[src/rtl/decode_stage.sv]
// RV64I decode stage: register file, scoreboard, hazard detection and the
// AGEX pipeline latch. Optional macro DECODE_WB_BYPASS_EN forwards same-cycle
// writeback data and busy-bit clears into decode.
module decode_stage #(
  parameter int XLEN  = 64,
  parameter int NREGS = 32
) (
  input  logic            CLK,
  input  logic            reset,
  input  logic            DE_V,
  input  logic [31:0]     DE_IR,
  input  logic [XLEN-1:0] DE_NPC,
  input  logic            mem_stall,
  input  logic            MEM_FLUSH,
  input  logic            WB_V,
  input  logic            WB_LD_REG,
  input  logic [4:0]      WB_DRID,
  input  logic [XLEN-1:0] WB_DATA,
  output logic            AGEX_V,
  output logic [XLEN-1:0] AGEX_NPC,
  output logic [31:0]     AGEX_IR,
  output logic [XLEN-1:0] AGEX_SR1,
  output logic [XLEN-1:0] AGEX_SR2,
  output logic [XLEN-1:0] AGEX_IMM,
  output logic [4:0]      AGEX_DRID,
  output logic            AGEX_LD_REG,
  output logic            AGEX_II,
  output logic            dep_stall,
  output logic            v_de_br_stall
);

  localparam logic [6:0] OPC_LOAD   = 7'b0000011;
  localparam logic [6:0] OPC_FENCE  = 7'b0001111;
  localparam logic [6:0] OPC_OPIMM  = 7'b0010011;
  localparam logic [6:0] OPC_AUIPC  = 7'b0010111;
  localparam logic [6:0] OPC_OPIMMW = 7'b0011011;
  localparam logic [6:0] OPC_STORE  = 7'b0100011;
  localparam logic [6:0] OPC_OP     = 7'b0110011;
  localparam logic [6:0] OPC_LUI    = 7'b0110111;
  localparam logic [6:0] OPC_OPW    = 7'b0111011;
  localparam logic [6:0] OPC_BRANCH = 7'b1100011;
  localparam logic [6:0] OPC_JALR   = 7'b1100111;
  localparam logic [6:0] OPC_JAL    = 7'b1101111;
  localparam logic [6:0] OPC_SYSTEM = 7'b1110011;

  typedef struct packed {
    logic            v;
    logic [XLEN-1:0] npc;
    logic [31:0]     ir;
    logic [XLEN-1:0] sr1;
    logic [XLEN-1:0] sr2;
    logic [XLEN-1:0] imm;
    logic [4:0]      drid;
    logic            ld_reg;
    logic            ii;
  } agex_t;

  agex_t            agex_q, agex_d;
  logic [XLEN-1:0]  rf_q [NREGS];
  logic [NREGS-1:0] busy_q, busy_d, clr_mask, set_mask, busy_chk;

  logic [6:0]      opc;
  logic [4:0]      rs1, rs2, rd;
  logic            legal, use1, use2, rd_wr, ctrl, ecall, ld_reg, sb_set, wb_we;
  logic [XLEN-1:0] imm, rd1, rd2;

  assign opc   = DE_IR[6:0];
  assign rs1   = DE_IR[19:15];
  assign rs2   = DE_IR[24:20];
  assign rd    = DE_IR[11:7];
  assign wb_we = WB_V && WB_LD_REG && (WB_DRID != 5'd0);
  assign ecall = (opc == OPC_SYSTEM) && (DE_IR[31:7] == 25'd0);

  // Opcode classification: legality, source usage, immediate format
  always_comb begin
    legal = 1'b1; use1 = 1'b0; use2 = 1'b0; ctrl = 1'b0; imm = '0;
    unique case (opc)
      OPC_LOAD, OPC_OPIMM, OPC_OPIMMW: begin
        use1 = 1'b1;
        imm  = {{(XLEN-12){DE_IR[31]}}, DE_IR[31:20]};
      end
      OPC_JALR: begin
        use1 = 1'b1; ctrl = 1'b1;
        imm  = {{(XLEN-12){DE_IR[31]}}, DE_IR[31:20]};
      end
      OPC_SYSTEM: begin
        ctrl = 1'b1;
        imm  = {{(XLEN-12){DE_IR[31]}}, DE_IR[31:20]};
      end
      OPC_STORE: begin
        use1 = 1'b1; use2 = 1'b1;
        imm  = {{(XLEN-12){DE_IR[31]}}, DE_IR[31:25], DE_IR[11:7]};
      end
      OPC_BRANCH: begin
        use1 = 1'b1; use2 = 1'b1; ctrl = 1'b1;
        imm  = {{(XLEN-13){DE_IR[31]}}, DE_IR[31], DE_IR[7], DE_IR[30:25], DE_IR[11:8], 1'b0};
      end
      OPC_JAL: begin
        ctrl = 1'b1;
        imm  = {{(XLEN-21){DE_IR[31]}}, DE_IR[31], DE_IR[19:12], DE_IR[20], DE_IR[30:21], 1'b0};
      end
      OPC_LUI, OPC_AUIPC: imm = {{(XLEN-32){DE_IR[31]}}, DE_IR[31:12], 12'd0};
      OPC_OP, OPC_OPW: begin
        use1 = 1'b1; use2 = 1'b1;
      end
      OPC_FENCE: ;
      default: legal = 1'b0;
    endcase
    if (DE_IR[1:0] != 2'b11) legal = 1'b0;
  end

  assign rd_wr  = legal && (opc != OPC_STORE) && (opc != OPC_BRANCH) && !ecall;
  assign ld_reg = rd_wr && (rd != 5'd0);

  // Writeback clear mask; with bypass the same-cycle clear is visible to the hazard check
  always_comb begin
    clr_mask = '0;
    for (int r = 1; r < NREGS; r++) clr_mask[r] = wb_we && (WB_DRID == 5'(r));
`ifdef DECODE_WB_BYPASS_EN
    busy_chk = busy_q & ~clr_mask;
`else
    busy_chk = busy_q;
`endif
  end

  assign dep_stall = DE_V && ((use1 && busy_chk[rs1]) || (use2 && busy_chk[rs2]) ||
                              (rd_wr && busy_chk[rd]));
  assign v_de_br_stall = DE_V && ctrl;

  // Register file read ports; x0 reads as zero
  always_comb begin
    rd1 = (rs1 == 5'd0) ? '0 : rf_q[rs1];
    rd2 = (rs2 == 5'd0) ? '0 : rf_q[rs2];
`ifdef DECODE_WB_BYPASS_EN
    if (wb_we && (WB_DRID == rs1)) rd1 = WB_DATA;
    if (wb_we && (WB_DRID == rs2)) rd2 = WB_DATA;
`endif
  end

  // AGEX latch next state: stall holds, flush kills valid, else latch decode
  always_comb begin
    agex_d = agex_q;
    sb_set = 1'b0;
    if (!mem_stall) begin
      if (MEM_FLUSH) begin
        agex_d.v = 1'b0;
      end else begin
        agex_d.v      = DE_V && !dep_stall;
        agex_d.npc    = DE_NPC;
        agex_d.ir     = DE_IR;
        agex_d.sr1    = rd1;
        agex_d.sr2    = rd2;
        agex_d.imm    = imm;
        agex_d.drid   = rd;
        agex_d.ld_reg = ld_reg;
        agex_d.ii     = !legal;
        sb_set        = agex_d.v && ld_reg;
      end
    end
  end

  // Scoreboard next state: set wins over a same-register clear, x0 never busy
  always_comb begin
    set_mask = '0;
    for (int r = 1; r < NREGS; r++) set_mask[r] = sb_set && (rd == 5'(r));
    busy_d    = (busy_q & ~clr_mask) | set_mask;
    busy_d[0] = 1'b0;
  end

  // Pipeline latch and scoreboard registers
  always_ff @(posedge CLK) begin
    if (reset) begin
      agex_q <= '0;
      busy_q <= '0;
    end else begin
      agex_q <= agex_d;
      busy_q <= busy_d;
    end
  end

  // Register file write port
  always_ff @(posedge CLK) begin
    if (reset) begin
      for (int r = 0; r < NREGS; r++) rf_q[r] <= '0;
    end else if (wb_we) begin
      rf_q[WB_DRID] <= WB_DATA;
    end
  end

  assign AGEX_V      = agex_q.v;
  assign AGEX_NPC    = agex_q.npc;
  assign AGEX_IR     = agex_q.ir;
  assign AGEX_SR1    = agex_q.sr1;
  assign AGEX_SR2    = agex_q.sr2;
  assign AGEX_IMM    = agex_q.imm;
  assign AGEX_DRID   = agex_q.drid;
  assign AGEX_LD_REG = agex_q.ld_reg;
  assign AGEX_II     = agex_q.ii;

endmodule
[config.mk]
export PLATFORM = asap7
export DESIGN_NAME = decode_stage
export DESIGN_NICKNAME = d
export VERILOG_FILES = /design/src/rtl/decode_stage.sv
export SDC_FILE = /design/constraint.sdc
export NUM_CORES = 2
export LEC_CHECK = 0
export ABC_CLOCK_PERIOD_IN_PS = 660
export BUFFER_PORTS_ARGS = -buffer_cell BUFx2_ASAP7_75t_R
export CAP_MARGIN = 20
export CORE_MARGIN = 1
export CORE_UTILIZATION = 55
export CORNER = TC
export DETAILED_ROUTE_END_ITERATION = 6
export PLACE_DENSITY = 0.74
export SLEW_MARGIN = 20
export SYNTH_ARGS = -nofsm -noshare
export SYNTH_HDL_FRONTEND = slang
export SYNTH_SLANG_ARGS = --single-unit
[constraint.sdc]
# times in ps, capacitances in fF
create_clock -name CLK -period 660 [get_ports CLK]
set_input_delay 132 -clock CLK [delete_from_list [all_inputs] [get_ports CLK]]
set_output_delay 132 -clock CLK [all_outputs]
set_load 0.5 [all_outputs]
==> results by group <==
Synthesis
  • Number of distinct standard cells referenced by the synthesized netlist: 37
  • Seq/Total Area, Yosys: 37.21%
  • Mapped cell area: about 1800 um^2
  • Post-synthesis register bit count: ~2300
  • Number of instances in the synthesized netlist: 14930
  • Number of warnings reported in the yosys synthesis log: 1
  • Synth async-reset ratio: 0%
  • Avg Cell Area, Syn: 0.1193 um^2
  • Most used DFF post-synth: DFFHQNx1_ASAP7_75t_R
  • Synthesized net count: approximately 15000

Global routing
  • Via count of the first global-routing pass: around 120k
  • Total global routing track utilization: 19.19%
  • First-pass GRT wire length: around 80 mm
  • Maximum number of pins on one net before global-route repair: between 100 and 150
  • Grt total ovfl: 0

Floorplan
  • Area inside the core boundary: roughly 3200 um^2
  • Chip width: 58.92 um
  • Die Span Y: ~60 um
  • IO Pins: 470
  • Total number of placement rows: between 200 and 250
  • Starting Density: 55.27%
  • Die outline area: between 3000 and 4000 um^2

Cells and area
  • Area of the multi-input gates: about 900 um^2
  • Area Overhead vs Synth: 2.184%
  • Share of post-route cells with drive strength above 1: 24.56%
  • Layout net count: about 14000
  • Total of fill cells in the finished design: around 17000
  • Antenna diodes: 0
  • Finished Layout Cells: 14780
  • Sequential standard cell area: between 600 and 700 um^2

Drt
  • Average via count per standard cell: 10.20
  • Post-DR wirelength/cell: ~4.0 um
  • Number of iterations in the first detailed-routing pass: 6
  • Count of vias placed by the detailed router: around 150k
  • Initial drt markers: about 5500
  • Post-route DRC violation count: 0
  • Post-detailed-route count of antenna-violating nets: 0
  • Final wirelength: around 59 mm

Hold path
  • Hold Crit Endpoint: AGEX_V
  • Min-delay src: DE_V
  • Path type of the worst min-delay path: in2reg
  • Hold Path Depth: 4

Setup path
  • Critical path, cell by cell: BUFx8, INVx4, AND2x2, AO222x2, OA211x2, OA211x2, AO211x2, AND2x2, BUFx2
  • Reg2Reg Launch Point: busy_chk[18]
  • Worst R2R Path Depth: 8
  • Largest fanout on the critical path: 38
  • End of the worst register-to-register path: busy_chk[7]
  • Reg2Reg Setup Slack: 281 ps
  • Largest stage delay, worst path: a little over 50 ps
  • Worst path buffer plus inverter count: 3
  • CP Launch Type: input pin
  • Worst path top cell family by delay: compound AO/OA/AOI/OAI gates
  • Worst Path Required: about 530 ps
  • Crit path arrival time: ~470 ps
  • Critical path start-end classification: in2out
  • Setup crit end kind: output port
  • Crit path max-delay cell type: INVx4_ASAP7_75t_R

Clock network
  • Number of CTS-inserted buffers: roughly 120
  • H-Tree Depth: 3
  • Worst-case clock buffer depth: 4
  • Count of instances resized after the clock tree is built: 0
  • Clock network latency to the later pin of the worst-skew pair: between 100 and 150 ps
  • TritonCTS clock tree: built
  • Reg clk slew, reported paths: roughly 17 ps
  • Hold-fix buffer count after cts: 0
  • Number of clock sinks seen by CTS: ~2300
  • CTS Root Cell: BUFx16f_ASAP7_75t_R
  • Number of buffers inserted to repair setup after CTS: 0

STA
  • Sum Neg Setup Slack: 0 ps
  • Count of final hold-check violations: 0
  • Setup repair after global routing missed its margin: false
  • Final-report setup violation count: 0
  • Clock Skews: ~21 ps
  • Period Utilization, post-route: between 90 and 100%
  • Tightest Pin Transition: approximately 380 ps
  • Count of final max-slew check failures: 79
  • Maximum operating frequency: 1649 MHz
  • Time the worst path needs with I/O delays and setup: 606.5 ps
  • Worst relative slew slack: -17.37%

Power
  • Reported leakage power: 1596 nW
  • Switching component of the power: between 2 and 2.5 mW
  • Comb power frac: between 10 and 15%
  • Portion of total power attributed to the clock network: between 40% and 50%
  • Sequential fraction of design power: between 40 and 50%
  • IR drop worst, VDD: about 0.0041 V
  • Switching share of power: 25.03%
  • Internal power contribution: around 7.0 mW
  • Power density normalized to cell area: just over 5000 nW/um^2

Place
  • Cell total after placement: 14530
  • Port Buffer Count: 469
  • HPWL after detailed placement: approximately 32 mm
  • Routability cong.: between 0.5 and 0.6

Outcome
  • Result of the run: finished, violations left
  • Violations in the final reports: max-slew violations

Job
  • # Max-Cap Violations: 0
[metal layers]
metal / routed length (um) / vias to the layer above / track usage, %
M1: - / 51250 / -
M7: 19 / - / 0.03789
M6: 108 / 12 / 0.01410
M5: 1930 / 99 / 3.731
M4: 12720 / 1445 / 7.925
M2: 16820 / 80790 / 43.95
M3: 27210 / 17120 / 38.27
[kinds of logic after synthesis]
| logic type | after synthesis | share of synthesized area [%] |
|---|---|---|
| DFF | 2274 | 37.21 |
| AOI/OAI and AO/OA | 4622 | 30.47 |
| and+or+nand+nor | 3892 | 19.14 |
| buffers and inverters | 4144 | 13.19 |
[sequential cells by signal, indices dropped and copies added, names as in the netlist]
name         cells
AGEX_V           1
AGEX_IR         32
AGEX_II          1
AGEX_IMM        32
AGEX_NPC        64
AGEX_SR1        64
rf_q          1984
AGEX_LD_REG      1
busy_chk        31
AGEX_SR2        64
[worst max-delay path by stage]
stage / startpoint / slack (ps) / endpoint / cells after the start
2_1_floorplan: DE_IR[10] / 167 / dep_stall / 8
3_3_place_gp: DE_IR[21] / 69 / dep_stall / 9
3_5_place_dp: DE_IR[21] / 70 / dep_stall / 9
4_1_cts: busy_chk[17] / 65 / dep_stall / 8
5_1_grt: DE_IR[21] / 55 / dep_stall / 9
6_report: DE_IR[21] / 54 / dep_stall / 9
[per-stage QoR]
step | setup WS, ps | cell area, um^2 | power, mW | utilization (%) | hold slack, ps
detailed placement | 69.64 | 1739 | 5.580 | 53.94 | 52.05
CTS | 65.13 | 1810 | 9.225 | 56.14 | 23.25
floorplan | 166.6 | 1782 | 5.330 | - | 50.47
global placement | 69.34 | 1738 | 5.575 | 53.92 | 52.16
finish | 53.53 | 1821 | 9.300 | 56.48 | 43.50
global route | 54.91 | 1821 | 9.403 | 56.48 | 35.00
[worst min-delay path: cells and delay by family]
kind	cells	cell delay (ps)
compound gates	1	10
buf+inv	1	19
simple gates	2	35
[layout by cell type, fill, tap and decap left out, drive strengths merged, types with 2 or more instances in the layout]
cell type and n:
OR3 1244, AOI21 35, NOR2 13, AO22 465
OAI22 82, OR5 4, OAI21 3, NAND2 2026
AO21 161, OA211 2184, AND4 6, OR2 8
OR4 19, AND3 453, CKINVDC 5, AOI221 2
INV 2359, BUF 999, AND2 118, DFFHQN 2274
AO32 1552, AO221 15, OA21 115, AOI22 2
[synth_stat cells, drive strengths merged, types with 19 or more instances]
| master | number | share of area [%] |
|---|---|---|
| OA21 | 115 | 0.66 |
| AND3 | 453 | 2.2 |
| AO32 | 1552 | 10 |
| NAND2 | 2026 | 9.9 |
| OR3 | 1244 | 6.1 |
| OR4 | 19 | 0.11 |
| OA211 | 2184 | 14 |
| BUF | 1813 | 7.5 |
| AO22 | 465 | 3.4 |
| INV | 2331 | 5.7 |
| AO21 | 161 | 0.79 |
| AND2 | 118 | 0.58 |
| AOI21 | 35 | 0.23 |
| OAI22 | 82 | 0.67 |
| DFFHQN | 2274 | 37 |
[final cells by class]
type	count	area share [%]
multi-input combinational	8514	48.54
sequential	2274	36.41
inverter	2331	5.624
timing repair buffer	807	4.499
clock buffer	192	3.683
tap	632	1.012
clock inverter	33	0.2234
[power groups by stage]
stage	Combinational [mW]	Clock (mW)	Sequential [mW]
after global routing	1.35	3.90	4.15
final	1.33	3.81	4.16
after detailed placement	1.27	0	4.31
after floorplan	1.03	0	4.30
after global placement	1.27	0	4.31
after CTS	1.28	3.78	4.17
Note: power is estimated with default switching activity, not from simulation.
